### src/rtl/ra_bist_2r1w_32x32_pkg.sv
// Shared definitions for the 2R1W 32x32 array self-test sequencer:
// geometry, FSM state encodings, compare-pipe payload and the march data pattern.
package ra_bist_2r1w_32x32_pkg;

   localparam int ADR_W = 5;
   localparam int DAT_W = 32;
   localparam int DEPTH = 32;
   localparam int CNT_W = 6;

   // FSM state encodings
   localparam logic [2:0] ST_IDLE  = 3'd0;
   localparam logic [2:0] ST_W0    = 3'd1;
   localparam logic [2:0] ST_R0    = 3'd2;
   localparam logic [2:0] ST_W1    = 3'd3;
   localparam logic [2:0] ST_R1    = 3'd4;
   localparam logic [2:0] ST_DRAIN = 3'd5;
   localparam logic [2:0] ST_DONE  = 3'd6;

   // What travels alongside each outstanding read until its data returns
   typedef struct packed {
      logic [0:ADR_W-1] adr;
      logic             phase;
      logic [0:DAT_W-1] exp;
   } cmp_tag_t;

   // March pattern: base (or its inverse) XOR the address replicated across the word
   function automatic logic [0:DAT_W-1] pat_d(input logic [0:DAT_W-1] base,
                                              input logic [0:ADR_W-1] a,
                                              input logic             inv);
      logic [0:DAT_W-1] b;
      b = inv ? ~base : base;
      return b ^ {a, a, a, a, a, a, a[3:4]};
   endfunction

endpackage

### src/rtl/ra_bist_cmp_pipe.sv
// Read-return alignment for one array read port: a delay line of {valid, tag}
// matching the array read latency, with a comparator on the returning data.
module ra_bist_cmp_pipe
   import ra_bist_2r1w_32x32_pkg::*;
#(
   parameter int RD_LAT = 2
) (
   input  logic             clk,
   input  logic             reset,
   input  logic             vld_i,
   input  logic [0:ADR_W-1] adr_i,
   input  logic             phase_i,
   input  logic [0:DAT_W-1] exp_i,
   input  logic [0:DAT_W-1] dat_i,
   output logic             cmp_vld,
   output logic             miscompare,
   output logic [0:ADR_W-1] adr,
   output logic             phase
);

   logic [RD_LAT-1:0] vld_q;
   cmp_tag_t          tag_q [RD_LAT];

   // Valid chain: cleared by reset so in-flight reads are discarded
   always_ff @(posedge clk) begin
      // NOTE: flops are written with <= so every stage samples its pre-edge neighbour.
      if (reset) begin
         vld_q <= '0;
      end else begin
         vld_q[0] <= vld_i;
         for (int i = 1; i < RD_LAT; i++) begin
            vld_q[i] <= vld_q[i-1];
         end
      end
   end

   // Tag chain: shifted unconditionally, only meaningful where valid is set
   always_ff @(posedge clk) begin
      // NOTE: the payload is deliberately not reset; the valid bit alone qualifies it.
      tag_q[0] <= {adr_i, phase_i, exp_i};
      for (int i = 1; i < RD_LAT; i++) begin
         tag_q[i] <= tag_q[i-1];
      end
   end

   assign cmp_vld    = vld_q[RD_LAT-1];
   assign adr        = tag_q[RD_LAT-1].adr;
   assign phase      = tag_q[RD_LAT-1].phase;
   assign miscompare = (dat_i != tag_q[RD_LAT-1].exp);

endmodule

### src/rtl/ra_bist_2r1w_32x32.sv
// March-test sequencer (W0, R0, W1, R1) for the registered 2R1W 32x32 array
// wrapper. Drives the wrapper request ports from flops, checks both read ports
// against the expected pattern and keeps pass/fail and first-failure status.
module ra_bist_2r1w_32x32
   import ra_bist_2r1w_32x32_pkg::*;
#(
   parameter logic [0:DAT_W-1] BASE    = 32'hA5C3_0F96,
   parameter int               LATCHRD = 1
) (
   input  logic             clk,
   input  logic             reset,
   input  logic             start,
   output logic             busy,
   output logic             done,
   output logic             fail,
   output logic [CNT_W-1:0] err_cnt,
   output logic [0:ADR_W-1] fail_adr,
   output logic             fail_port,
   output logic             fail_phase,
   output logic             rd_enb_0,
   output logic [0:ADR_W-1] rd_adr_0,
   input  logic [0:DAT_W-1] rd_dat_0,
   output logic             rd_enb_1,
   output logic [0:ADR_W-1] rd_adr_1,
   input  logic [0:DAT_W-1] rd_dat_1,
   output logic             wr_enb_0,
   output logic [0:ADR_W-1] wr_adr_0,
   output logic [0:DAT_W-1] wr_dat_0
);

   localparam int               RD_LAT     = 1 + LATCHRD;
   localparam logic [0:ADR_W-1] ADR_LAST   = ADR_W'(DEPTH - 1);
   localparam logic [0:ADR_W-1] DRAIN_LAST = ADR_W'(RD_LAT - 1);
   localparam logic [CNT_W-1:0] ERR_MAX    = '1;

   logic [2:0]       state_q, state_d;
   logic [0:ADR_W-1] adr_q, adr_d;
   logic             clr;
   logic             adr_last;

   logic             busy_q, busy_d, done_q, done_d;
   logic             wr_enb_q, wr_enb_d, rd_enb_q, rd_enb_d, inv_d, rd_phase_q;
   logic [0:ADR_W-1] wr_adr_q, wr_adr_d, rd_adr_0_q, rd_adr_0_d, rd_adr_1_q, rd_adr_1_d;
   logic [0:DAT_W-1] wr_dat_q, wr_dat_d;

   logic             fail_q, fail_port_q, fail_phase_q;
   logic [CNT_W-1:0] err_cnt_q, err_inc;
   logic [CNT_W:0]   err_sum;
   logic [0:ADR_W-1] fail_adr_q;

   logic             cmp_vld_0, cmp_vld_1, mis_raw_0, mis_raw_1, mis_0, mis_1;
   logic [0:ADR_W-1] cmp_adr_0, cmp_adr_1;
   logic             cmp_phase_0, cmp_phase_1;
   logic [0:DAT_W-1] exp_0, exp_1;

   assign adr_last = (adr_q == ADR_LAST);

   // Phase sequencing; the address counter wraps to 0 at every phase change
   always_comb begin
      // NOTE: defaults first so every path assigns every output and no latch is inferred.
      state_d = state_q;
      adr_d   = adr_q + ADR_W'(1);
      clr     = 1'b0;
      case (state_q)
         ST_IDLE, ST_DONE: begin
            adr_d = '0;
            if (start) begin
               state_d = ST_W0;
               clr     = 1'b1;
            end
         end
         ST_W0: if (adr_last) state_d = ST_R0;
         ST_R0: if (adr_last) state_d = ST_W1;
         ST_W1: if (adr_last) state_d = ST_R1;
         ST_R1: if (adr_last) state_d = ST_DRAIN;
         ST_DRAIN: begin
            if (adr_q == DRAIN_LAST) begin
               state_d = ST_DONE;
               adr_d   = '0;
            end
         end
         default: begin
            state_d = ST_IDLE;
            adr_d   = '0;
         end
      endcase
   end

   // Request/handshake values for the coming cycle, registered below
   always_comb begin
      wr_enb_d   = (state_d == ST_W0) || (state_d == ST_W1);
      rd_enb_d   = (state_d == ST_R0) || (state_d == ST_R1);
      inv_d      = (state_d == ST_W1) || (state_d == ST_R1);
      busy_d     = state_d inside {ST_W0, ST_R0, ST_W1, ST_R1, ST_DRAIN};
      done_d     = (state_d == ST_DONE);
      wr_adr_d   = '0;
      wr_dat_d   = '0;
      rd_adr_0_d = '0;
      rd_adr_1_d = '0;
      if (wr_enb_d) begin
         // W1 walks the array top-down using the inverted counter
         wr_adr_d = (state_d == ST_W1) ? ~adr_d : adr_d;
         wr_dat_d = pat_d(BASE, wr_adr_d, inv_d);
      end
      if (rd_enb_d) begin
         rd_adr_0_d = adr_d;
         rd_adr_1_d = ~adr_d;
      end
   end

   // FSM, counter and all request outputs
   always_ff @(posedge clk) begin
      if (reset) begin
         state_q    <= ST_IDLE;
         adr_q      <= '0;
         busy_q     <= 1'b0;
         done_q     <= 1'b0;
         wr_enb_q   <= 1'b0;
         wr_adr_q   <= '0;
         wr_dat_q   <= '0;
         rd_enb_q   <= 1'b0;
         rd_adr_0_q <= '0;
         rd_adr_1_q <= '0;
         rd_phase_q <= 1'b0;
      end else begin
         state_q    <= state_d;
         adr_q      <= adr_d;
         busy_q     <= busy_d;
         done_q     <= done_d;
         wr_enb_q   <= wr_enb_d;
         wr_adr_q   <= wr_adr_d;
         wr_dat_q   <= wr_dat_d;
         rd_enb_q   <= rd_enb_d;
         rd_adr_0_q <= rd_adr_0_d;
         rd_adr_1_q <= rd_adr_1_d;
         rd_phase_q <= rd_enb_d & inv_d;
      end
   end

   assign exp_0 = pat_d(BASE, rd_adr_0_q, rd_phase_q);
   assign exp_1 = pat_d(BASE, rd_adr_1_q, rd_phase_q);

   ra_bist_cmp_pipe #(.RD_LAT(RD_LAT)) u_pipe_0 (
      .clk        (clk),
      .reset      (reset),
      .vld_i      (rd_enb_q),
      .adr_i      (rd_adr_0_q),
      .phase_i    (rd_phase_q),
      .exp_i      (exp_0),
      .dat_i      (rd_dat_0),
      .cmp_vld    (cmp_vld_0),
      .miscompare (mis_raw_0),
      .adr        (cmp_adr_0),
      .phase      (cmp_phase_0)
   );

   ra_bist_cmp_pipe #(.RD_LAT(RD_LAT)) u_pipe_1 (
      .clk        (clk),
      .reset      (reset),
      .vld_i      (rd_enb_q),
      .adr_i      (rd_adr_1_q),
      .phase_i    (rd_phase_q),
      .exp_i      (exp_1),
      .dat_i      (rd_dat_1),
      .cmp_vld    (cmp_vld_1),
      .miscompare (mis_raw_1),
      .adr        (cmp_adr_1),
      .phase      (cmp_phase_1)
   );

   assign mis_0   = cmp_vld_0 & mis_raw_0;
   assign mis_1   = cmp_vld_1 & mis_raw_1;
   assign err_sum = {1'b0, err_cnt_q} + {{CNT_W{1'b0}}, mis_0} + {{CNT_W{1'b0}}, mis_1};
   assign err_inc = (err_sum > {1'b0, ERR_MAX}) ? ERR_MAX : err_sum[CNT_W-1:0];

   // Sticky fail, saturating error count and first-failure capture (port 0 wins ties)
   always_ff @(posedge clk) begin
      if (reset || clr) begin
         fail_q       <= 1'b0;
         err_cnt_q    <= '0;
         fail_adr_q   <= '0;
         fail_port_q  <= 1'b0;
         fail_phase_q <= 1'b0;
      end else if (mis_0 || mis_1) begin
         fail_q    <= 1'b1;
         err_cnt_q <= err_inc;
         if (!fail_q) begin
            fail_port_q  <= !mis_0;
            fail_adr_q   <= mis_0 ? cmp_adr_0 : cmp_adr_1;
            fail_phase_q <= mis_0 ? cmp_phase_0 : cmp_phase_1;
         end
      end
   end

   assign busy       = busy_q;
   assign done       = done_q;
   assign fail       = fail_q;
   assign err_cnt    = err_cnt_q;
   assign fail_adr   = fail_adr_q;
   assign fail_port  = fail_port_q;
   assign fail_phase = fail_phase_q;
   assign rd_enb_0   = rd_enb_q;
   assign rd_enb_1   = rd_enb_q;
   assign rd_adr_0   = rd_adr_0_q;
   assign rd_adr_1   = rd_adr_1_q;
   assign wr_enb_0   = wr_enb_q;
   assign wr_adr_0   = wr_adr_q;
   assign wr_dat_0   = wr_dat_q;

endmodule

### config.mk
export PLATFORM = ihp-sg13g2
export DESIGN_NAME = ra_bist_2r1w_32x32
export DESIGN_NICKNAME = d
export VERILOG_FILES = /design/src/rtl/ra_bist_2r1w_32x32_pkg.sv /design/src/rtl/ra_bist_cmp_pipe.sv /design/src/rtl/ra_bist_2r1w_32x32.sv
export SDC_FILE = /design/constraint.sdc
export NUM_CORES = 1
export LEC_CHECK = 0
export ABC_CLOCK_PERIOD_IN_PS = 1800
export BUFFER_PORTS_ARGS = -buffer_cell sg13g2_buf_4
export CELL_PAD_IN_SITES_DETAIL_PLACEMENT = 2
export CELL_PAD_IN_SITES_GLOBAL_PLACEMENT = 2
export CORE_MARGIN = 20
export CORE_UTILIZATION = 33
export CTS_CLUSTER_SIZE = 4
export DETAILED_ROUTE_END_ITERATION = 10
export PLACE_DENSITY = 0.74
export SETUP_SLACK_MARGIN = 0.4
export SLEW_MARGIN = 20
export SYNTH_ARGS = -nofsm -noshare
export SYNTH_HDL_FRONTEND = slang
export SYNTH_SLANG_ARGS = --single-unit
export TNS_END_PERCENT = 50
### constraint.sdc
create_clock -name clk -period 1.8 [get_ports clk]
set_input_delay 0.18 -clock clk [delete_from_list [all_inputs] [get_ports clk]]
set_output_delay 0.18 -clock clk [all_outputs]
set_load 0.005 [all_outputs]
Word-level counts from Yosys, hierarchy flattened
Memories as Yosys holds them, arrays and structs flattened. Index checks and enable logic that the tools add are counted. Widths: inputs -> output; s select.

Word-level logic and storage cells: 80. Latch bits: 0. RAM bits: 152. Output and inout port bits: 66. Memories: 2. Bits in read-only memories: 0. Register bits after elaboration: 78. Input port bits: 67.

Memories: u_pipe_0.tag_q (words 2, bits a word 38, read ports 2, clocked after memory_dff 0, wr ports 2, line ra_bist_cmp_pipe.sv:22) `cmp_tag_t tag_q [RD_LAT];`; u_pipe_1.tag_q (words 2, bits a word 38, read ports 2, clocked after memory_dff 0, wr ports 2, line ra_bist_cmp_pipe.sv:22).

$add $sub $neg: 3. Equality and inequality tests: 16. Div/mod/pow operators: 0. Reductions and logical operators: 13. $mul: 0. Shift-type cells: 0. Multiplexer cells: 17. Bitwise logic cells: 10. $lt $le $gt $ge: 1.

Operator list (number): $xor 32x32->32 (3); $mux 32 (2); $ne 32x32->1 (2); $eq 3x3->1 const B (6); $mux 3 (6); $pmux 3 s6 (1); $mux 5 (3); $eq 3x2->1 const B (4); $pmux 5 s2 (1); $add 6x1->7 (1); $add 7x1->7 (1); $gt 7x6->1 const B (1); $eq 3x1->1 const B (2); $mux 6 (1); $reduce_or 2->1 (3); $add 5x1->5 const B (1); $eq 5x1->1 const B (1); $eq 5x5->1 const B (1); $logic_or 1x1->1 (5); $not 5->5 (1); $reduce_bool 5->1 (1); $reduce_or 4->1 (1); $and 1x1->1 (3); $logic_not 3->1 (1); 4 further kinds (8).

Logic depth before layout (Yosys ltp)
Gate-level depths: netlist of the first run.

Depth in word-level cells: 7. Gate-level depth with buffers: 10. Gate-level depth less buffers: 7.

Hierarchy
From an unflattened synthesis of the first run, not the netlist that was laid out.

Cell total of the unflattened synthesis: 552. Area, all modules: 13709.5 um^2.

By module, submodules not included: ra_bist_cmp_pipe (cells an instance 129, sequential area each 3821.1 um^2, area an instance 4463.4 um^2, instances 2); ra_bist_2r1w_32x32 (cells an instance 294, sequential area each 2547.4 um^2, area an instance 4782.6 um^2, instances 1).

Worst setup path before layout of the first run
No wires, ideal clock.

Kind: input to register. Start: in rd_dat_1[17] in the netlist's numbering. End: reg err_cnt_q[1] (netlist: err_cnt[1]). Arrival: 1222 ps. Required time: 1662 ps. Setup time: 138 ps. Path slack: 439 ps. Stages on the path: 7. Buffers on the path: 0. Cell sequence: or3_1 -> a221oi_1 -> nand4_1 -> nor3_2 -> a21oi_2 -> or2_1 -> a221oi_1.

Cells in the longest elaborated chain, start to end: 5. Elaborated cells between the ends (all ways): 6. Classes of those cells: add/sub: 1; order compare: 1; eq/ne: 1; mux: 1; bitwise: 1; reduce/logical: 1.

RTL lines: start, declared (line ra_bist_2r1w_32x32.sv:25) `input logic [0:DAT_W-1] rd_dat_1,`; $ne 32x32->1 (*) (line ra_bist_cmp_pipe.sv:49) `assign miscompare = (dat_i != tag_q[RD_LAT-1].exp);`; $and 1x1->1 (*) (line ra_bist_2r1w_32x32.sv:172) `assign mis_1 = cmp_vld_1 & mis_raw_1;`; $add 7x1->7 (line ra_bist_2r1w_32x32.sv:173) `assign err_sum = {1'b0, err_cnt_q} + {{CNT_W{1'b0}}, mis_0} + {{CNT_W{1'b0}}, mis_1};`; $gt 7x6->1 (line ra_bist_2r1w_32x32.sv:174) `assign err_inc = (err_sum > {1'b0, ERR_MAX}) ? ERR_MAX : err_sum[CNT_W-1:0];`; $mux 6 (line ra_bist_2r1w_32x32.sv:174); end signal, assigned (line ra_bist_2r1w_32x32.sv:186) `err_cnt_q <= err_inc;`; end, declared (line ra_bist_2r1w_32x32.sv:47) `logic [CNT_W-1:0] err_cnt_q, err_inc;`.

Every way passes the cells marked *; elsewhere a longest branch is shown, timed or not. A chain may end at the register's enable or synchronous reset.

==> impl_metrics.env, run 1 <==
export IMPL_outcome="complete, but fails checks"
export IMPL_violations="max-fanout violations"
export IMPL_rr_worst_depth=10
export IMPL_post_synth_num_cell_types=35
export IMPL_slew_viol_final=0
export IMPL_grt_start_max_net_pins=17
export IMPL_floorplan_die_height_um=203.4
export IMPL_ys_top_cells_by_area="sg13g2_dfrbpq_1, sg13g2_nor2_1, sg13g2_xnor2_1, sg13g2_buf_1, sg13g2_a21oi_1"
export IMPL_power_density_nw_per_um2=547.8
export IMPL_holdCritPathClass="input port to flip-flop"
export IMPL_critical_path_required_ns=2.02
export IMPL_holdWs_ns=0.07356
export IMPL_yosys_warnings=1
export IMPL_post_route_period_util=0.8428
export IMPL_finalWorstPathRequiredPeriod_ns=1.517
export IMPL_worstHoldPathCells=4
export IMPL_global_route_usage_over_all_layers=0.06608
export IMPL_r2r_slack_ns=0.28
export IMPL_route_antenna_remaining_nets=0
export IMPL_die_outline_width_um=203.4
export IMPL_cts_max_path_buffers=3
export IMPL_critPathArrivalTime_ns=1.74
export IMPL_synth_largest_area_cell="sg13g2_dfrbpq_1"
export IMPL_finalPower_mw=7.392
export IMPL_share_of_the_synthesized_area_in_compound_gates_ao_oa_aoi_oai=0.06131
export IMPL_maxUsedRoutingLayer="Metal4"
export IMPL_clock_tree_htree_level_count=5
export IMPL_post_synth_xor_area_fraction=0.05764
export IMPL_worst_r2r_startpoint="u_pipe_1.tag_q[0][57]"
export IMPL_clkTransAtPathRegs_ns=0.02
export IMPL_clk_latency_ns=0.36
export IMPL_grt_pass1_wl_um=30610
export IMPL_synth_largest_type_area_fraction=0.6447
export IMPL_floorplan_initialDensity=0.3402
export IMPL_drt_drc_violations_left=0
export IMPL_critical_path_max_fanout=4
export IMPL_ys_flop_type="sg13g2_dfrbpq_1"
export IMPL_timing_clock_skew_ns=0.006189
export IMPL_setup_viol=0
export IMPL_end_point_of_the_most_critical_hold_path="done"
export IMPL_max_slew_worst_pin_slew_ns=0.2456
export IMPL_clock_tree_from_tritoncts="built"
export IMPL_hold_path_startpoint="start"
export IMPL_timing_fmax_mhz=659.1
export IMPL_rows=42
export IMPL_first_pass_iters=6
export IMPL_number_of_drc_violations_after_detailed_routing_iteration_0=126
export IMPL_ys_seq_area_frac=0.6447
export IMPL_post_synth_mux_area_share=0.01894
export IMPL_core_area_um2=25910
export IMPL_synth_seq_cells=116
export IMPL_die_area_um2=41380
export IMPL_wl_metal2_um=13280
export IMPL_wl_per_cell_um=28.13
export IMPL_globalplace_congestion=0.5462
export IMPL_mapped_cell_area_um2=8814
export IMPL_routed_wl_metal3_um=7817
export IMPL_timing_rr_end="err_cnt[0]"
export IMPL_power_ir_vdd_worst_uv=8266
export IMPL_setup_worst_path_start_class="flip-flop"
export IMPL_rsz0062_at_grt="yes"
export IMPL_globalRoute_totalOverflow=0
export IMPL_leakage_power_nw=874.6
export IMPL_ios=133
export IMPL_avgViaCountPerCell=5.046
export IMPL_slew_headroom=0.9021
export IMPL_setup_worst_path_end_class="flip-flop"
export IMPL_clk_root_buffer_cell="sg13g2_buf_8"
export IMPL_port_buffers=132
export IMPL_place_detailed_hpwl_um=15310
export IMPL_cts_buffers=49
export IMPL_synth_comb_area_leader="simple AND/OR/NAND/NOR gates"
export IMPL_vias_in_the_first_global_route=4076
export IMPL_avgSynthCellArea_um2=20.26
export IMPL_fanout_violations=1
export IMPL_detailroute_via_count=3840
export IMPL_finalSetupTns_ns=0
export IMPL_layout_area_overhead_vs_synth_pct=53.09
export IMPL_max_cap_viol_count=0
export IMPL_ys_top_cells_by_count="sg13g2_dfrbpq_1, sg13g2_nor2_1, sg13g2_buf_1"
export IMPL_synth_cells=435
export IMPL_final_nets=818
export IMPL_yosys_cell_count_top_type="sg13g2_dfrbpq_1"
export IMPL_post_synth_and_or_nand_nor_area_fraction=0.1702
export IMPL_post_route_cells_drive_above_1_share=0.3088
export IMPL_dr_wl_metal4_um=313
export IMPL_taps_inserted=0
export IMPL_finalHoldViolations=0
export IMPL_timing_setup_critical_path_class="flip-flop to flip-flop"
export IMPL_route_final_wire_length_um=21410
export IMPL_grt_antenna_before_repair=0
export IMPL_antennaDiodeCount=0
export IMPL_cts_sinks=116
[where the power goes]
group	internal (mW)	switching, mW
Combinational	0.137	0.112
Sequential	3.45	0.00903
Clock	2.65	1.04
[routing by layer]
| metal | GRT usage | vias up |
|---|---|---|
| Metal1 | - | 2077 |
| Metal2 | 0.1854 | 1732 |
| Metal3 | 0.08846 | 31 |
| Metal4 | 0.002017 | 0 |
| Metal5 | 0 | - |
[layout make-up]
class                           count  area [µm²]
Inverter                           25       137.9
Tie cell                          116       841.9
Clock buffer                       49        1504
Fill cell                        1542       12420
Multi-Input combinational cell    256        2803
Timing Repair Buffer              187        2446
Clock inverter                     12       65.32
Sequential cell                   116        5695
[registers in the layout, indices dropped and copies added, names as in the netlist, 6 cells and up]
signal and cells:
err_cnt 6, u_pipe_1.tag_q 32, wr_dat_0 10, u_pipe_0.tag_q 30
[metrics by stage]
step	util	setup slack, ns	instance area (µm²)	std cells
2_1_floorplan	-	0.4394	9649	550
3_3_place_gp	0.4401	0.1587	11400	660
3_5_place_dp	0.4401	0.01665	11400	660
4_1_cts	0.5088	0.2967	13180	738
5_1_grt	0.5208	0.1637	13490	761
6_report	0.5208	0.2829	13490	761
[critical path: stages (launching register included)]
cell	delay, ns
sg13g2_dfrbpq_2	0.18
sg13g2_or3_1	0.13
sg13g2_a221oi_1	0.20
sg13g2_nand4_1	0.18
sg13g2_nor3_2	0.14
sg13g2_buf_8	0.11
sg13g2_buf_2	0.08
sg13g2_buf_8	0.07
sg13g2_xnor2_1	0.08
sg13g2_o21ai_1	0.08
sg13g2_a221oi_1	0.12
[worst max path at each step]
stage                                     start          end  slack [ns]  cells past startpoint
after floorplan                    rd_dat_1[17]   err_cnt[1]        0.44                      7
after global placement             rd_dat_1[17]  fail_adr[0]        0.16                      9
after detailed placement           rd_dat_1[17]   err_cnt[2]        0.02                      8
after CTS                 u_pipe_1.tag_q[0][57]   err_cnt[2]        0.30                      8
after global routing      u_pipe_1.tag_q[0][57]  fail_adr[4]        0.16                     10
final                     u_pipe_1.tag_q[0][57]   err_cnt[0]        0.28                     10
[cell families after synthesis]
| kind of cell | count (synthesis) |
|---|---|
| mux | 9 |
| xor+xnor | 35 |
| simple gates | 159 |
| compound gates | 53 |
| flops | 116 |
| other cells | 1 |
| buf+inv | 62 |
[placed cells by master, fill, tap and decap left out, types with 16 or more instances in the layout]
cell type,count
sg13g2_buf_1,38
sg13g2_buf_16,16
sg13g2_buf_4,133
sg13g2_buf_8,39
sg13g2_dfrbpq_1,109
sg13g2_inv_1,36
sg13g2_nor2_1,38
sg13g2_o21ai_1,16
sg13g2_tiehi,116
sg13g2_xnor2_1,23
[timing repair]
item                                    4_1_cts  5_1_grt
setup buffers                                16       23
resized for setup                            16       22
pin swaps                                    13       16
endpoints found under the setup margin       38       42
hold buffers                                  1        0
hold endpoints to repair                      2        0
No activity file was read; power rests on OpenSTA's default activity.
==> run 2, diff against run 1 <==
--- a/config.mk
+++ b/config.mk
@@ -5,7 +5,8 @@
 export SDC_FILE = /design/constraint.sdc
 export NUM_CORES = 1
 export LEC_CHECK = 0
-export ABC_CLOCK_PERIOD_IN_PS = 1800
+export ABC_AREA = 1
+export ABC_CLOCK_PERIOD_IN_PS = 1500
 export BUFFER_PORTS_ARGS = -buffer_cell sg13g2_buf_4
 export CELL_PAD_IN_SITES_DETAIL_PLACEMENT = 2
 export CELL_PAD_IN_SITES_GLOBAL_PLACEMENT = 2
@@ -13,7 +14,7 @@
 export CORE_UTILIZATION = 33
 export CTS_CLUSTER_SIZE = 4
 export DETAILED_ROUTE_END_ITERATION = 10
-export PLACE_DENSITY = 0.74
+export PLACE_DENSITY = 0.76
 export SETUP_SLACK_MARGIN = 0.4
 export SLEW_MARGIN = 20
 export SYNTH_ARGS = -nofsm -noshare
==> constraint.sdc (replaced) <==
create_clock -name clk -period 1.5 [get_ports clk]
set_input_delay 0.15 -clock clk [delete_from_list [all_inputs] [get_ports clk]]
set_output_delay 0.15 -clock clk [all_outputs]
set_load 0.005 [all_outputs]
==> run 2 against run 1 <==
The flow finishes with violations (max-fanout violations, negative setup slack). Hold slack better by 0.11 ns. Largest cell class unchanged. Sequential power rose by 20%. Synthesized area grew 1.7%. Routed wire length is 8.3% higher. Synthesized cell count is 14% higher. Utilization increased by 0.45 points. Via count is 4.9% higher. Non-clock buffer count shrank 5. Die area up 1.4%. Clock-buffer cell count unchanged.
==> impl_metrics.env, run 2 <==
export IMPL_finalSetupTns_ns=-6.281
export IMPL_layout_area_overhead_vs_synth_pct=53.12
export IMPL_setup_worst_path_end_class="flip-flop"
export IMPL_floorplan_initialDensity=0.3431
export IMPL_port_buffers=132
export IMPL_finalHoldViolations=0
export IMPL_core_area_um2=26140
export IMPL_number_of_drc_violations_after_detailed_routing_iteration_0=118
export IMPL_timing_critical_path_cells="buf_1, inv_1, nor3_1, nand3_1, inv_2, nand3_1, nand2b_1, inv_1, nand3b_1, buf_1, and2_1, nand3_1, nor2b_2, buf_2, nor2_1"
export IMPL_place_ws_ns=-0.09086
export IMPL_vias_in_the_first_global_route=4437
export IMPL_cts_buffers=49
export IMPL_detailroute_via_count=4028
export IMPL_registers_top_by_ff_count="u_pipe_1.tag_q"
export IMPL_end_of_the_critical_path="rd_adr_0[1]"
export IMPL_clock_tree_from_tritoncts="built"
export IMPL_slew_viol_final=0
export IMPL_grt_start_max_net_pins=17
export IMPL_synth_largest_type_area_fraction=0.6338
export IMPL_critical_path_max_fanout=4
export IMPL_die_outline_width_um=204.8
export IMPL_yosys_cell_count_top_type="sg13g2_dfrbpq_1"
export IMPL_clk_root_buffer_cell="sg13g2_buf_8"
export IMPL_max_cap_viol_count=0
export IMPL_clk_latency_ns=0.37
export IMPL_holdWs_ns=0.1828
export IMPL_ys_seq_area_frac=0.6338
export IMPL_wl_per_cell_um=28.07
export IMPL_critPathArrivalTime_ns=2.08
export IMPL_clock_tree_htree_level_count=5
export IMPL_crit_path_start="adr_q[4]"
export IMPL_clkTransAtPathRegs_ns=0.02
export IMPL_ios=133
export IMPL_global_route_usage_metal3=0.09262
export IMPL_avgViaCountPerCell=4.877
export IMPL_setup_worst_path_start_class="flip-flop"
export IMPL_rr_worst_depth=15
export IMPL_grt_antenna_before_repair=0
export IMPL_drt_drc_violations_left=0
export IMPL_place_detailed_hpwl_um=16390
export IMPL_critical_path_required_ns=1.73
export IMPL_first_pass_iters=4
export IMPL_ys_flop_type="sg13g2_dfrbpq_1"
export IMPL_share_of_the_synthesized_area_in_compound_gates_ao_oa_aoi_oai=0.05544
export IMPL_synth_seq_cells=116
export IMPL_post_synth_mux_area_share=0
export IMPL_yosys_warnings=1
export IMPL_synth_comb_area_leader="simple AND/OR/NAND/NOR gates"
export IMPL_finish_cell_count_without_fillers=826
export IMPL_die_area_um2=41960
export IMPL_violations="max-fanout violations, negative setup slack"
export IMPL_gr_usage_metal4=0.0006320
export IMPL_globalRoute_totalOverflow=0
export IMPL_power_density_nw_per_um2=650.6
export IMPL_cts_sinks=116
export IMPL_mapped_cell_area_um2=8967
export IMPL_final_common_cell="sg13g2_buf_4"
export IMPL_holdCritPathClass="input port to flip-flop"
export IMPL_global_route_usage_over_all_layers=0.07162
export IMPL_leakage_power_nw=869.0
export IMPL_globalplace_congestion=0.5206
export IMPL_utilization=0.5253
export IMPL_busiest_layer="Metal2"
export IMPL_dpl_cell_count=737
export IMPL_fanout_violations=1
export IMPL_avgSynthCellArea_um2=18.01
export IMPL_gr_usage_metal2=0.2066
export IMPL_final_nets=883
export IMPL_worst_r2r_startpoint="adr_q[4]"
export IMPL_cts_max_path_buffers=3
export IMPL_finalWorstSetupSlack_ns=-0.3486
export IMPL_power_ir_vdd_worst_uv=16300
export IMPL_largest_reg_flops=32
export IMPL_post_synth_xor_area_fraction=0.07608
export IMPL_placed_cell_area_um2=11680
export IMPL_final_area_um2=13730
export IMPL_outcome="complete, but fails checks"
export IMPL_timing_rr_end="rd_adr_0[1]"
export IMPL_finalWorstPathRequiredPeriod_ns=1.849
export IMPL_timing_setup_critical_path_class="flip-flop to flip-flop"
export IMPL_timing_fmax_mhz=540.9
export IMPL_slew_headroom=0.8696
export IMPL_synth_largest_area_cell="sg13g2_dfrbpq_1"
export IMPL_critical_path_slowest_cell="sg13g2_dfrbpq_2"
export IMPL_ys_top_cells_by_count="sg13g2_dfrbpq_1, sg13g2_nor2_1, sg13g2_nand2_1"
export IMPL_taps_inserted=0
export IMPL_ys_top_cells_by_area="sg13g2_dfrbpq_1, sg13g2_nor2_1, sg13g2_xnor2_1, sg13g2_nand2_1, sg13g2_inv_1"
export IMPL_cpPeakStageDelay_ns=0.18
export IMPL_rows=42
export IMPL_synth_cells=498
export IMPL_grt_pass1_wl_um=33580
export IMPL_setup_viol=27
export IMPL_max_slew_worst_pin_slew_ns=0.3269
export IMPL_post_route_cells_drive_above_1_share=0.3220
export IMPL_timing_critical_path_mode_cell="sg13g2_nand3_1"
export IMPL_worstHoldPathCells=4
export IMPL_post_synth_and_or_nand_nor_area_fraction=0.1740
export IMPL_rsz0062_at_grt="yes"
export IMPL_route_final_wire_length_um=23190
export IMPL_r2r_slack_ns=-0.35
export IMPL_finalPower_mw=8.932
export IMPL_layout_common_cells="sg13g2_buf_4, sg13g2_tiehi, sg13g2_dfrbpq_1"
export IMPL_route_antenna_remaining_nets=0
export IMPL_post_synth_num_cell_types=28
export IMPL_post_route_period_util=1.232
export IMPL_antennaDiodeCount=0
export IMPL_timing_clock_skew_ns=0.01229
export IMPL_floorplan_die_height_um=204.8
==> run 2: kinds of logic (layout without fill, tap and decap cells) <==
family | count (synthesis) | in the layout
AND/OR/NAND/NOR | 194 | 194
flip-flops | 116 | 116
buffers and inverters | 86 | 299
AO/OA/AOI/OAI | 54 | 54
XOR/XNOR | 47 | 47
other | 1 | 116
==> run 2: where the power goes <==
group / total (mW) / internal, mW / switching, mW
Sequential: 4.16 / 4.14 / 0.0126
Clock: 4.43 / 3.18 / 1.25
Combinational: 0.344 / 0.178 / 0.166
Total: 8.93 / 7.50 / 1.43
==> run 2: worst min path at each step <==
stage / startpoint / end / slack (ns)
after floorplan: u_pipe_0.tag_q[0][10] / u_pipe_0.tag_q[0][48] / 0.18
after global placement: u_pipe_1.tag_q[0][37] / u_pipe_1.tag_q[0][75] / 0.18
after detailed placement: u_pipe_0.tag_q[0][29] / u_pipe_0.tag_q[0][67] / 0.19
after CTS: start / done / 0.17
after global routing: u_pipe_0.tag_q[0][33] / u_pipe_0.tag_q[0][71] / 0.17
final: start / state_q[2] / 0.18
==> run 2: repair_timing <==
action / in CTS / in global routing
endpoints found under the hold margin: 2 / 0
endpoints found under the setup margin: 49 / 52
pin swaps: 26 / 17
setup buffers: 21 / 6
gates resized for setup: 44 / 29
cloned: 0 / 0
hold buffers: 1 / 0
==> run 2: critical path, delay by kind of cell (launching register included) <==
family,cells,cell delay (ns)
simple gates,9,1.00
flops,1,0.18
buf+inv,6,0.51
==> run 2: metal layers <==
layer	share of wire	wire [µm]
Metal5	0	0
Metal4	0.0060	138
Metal2	0.65	15130
Metal3	0.34	7918
==> run 2: area by class of cell <==
cell class | instances | area, µm²
tie cells | 116 | 841.9
fillers | 1600 | 12410
clock buffers | 49 | 1504
inverters | 56 | 321.1
clock inverters | 12 | 65.32
multi-input cells | 295 | 2916
repair buffers | 182 | 2380
flip-flops and latches | 116 | 5701
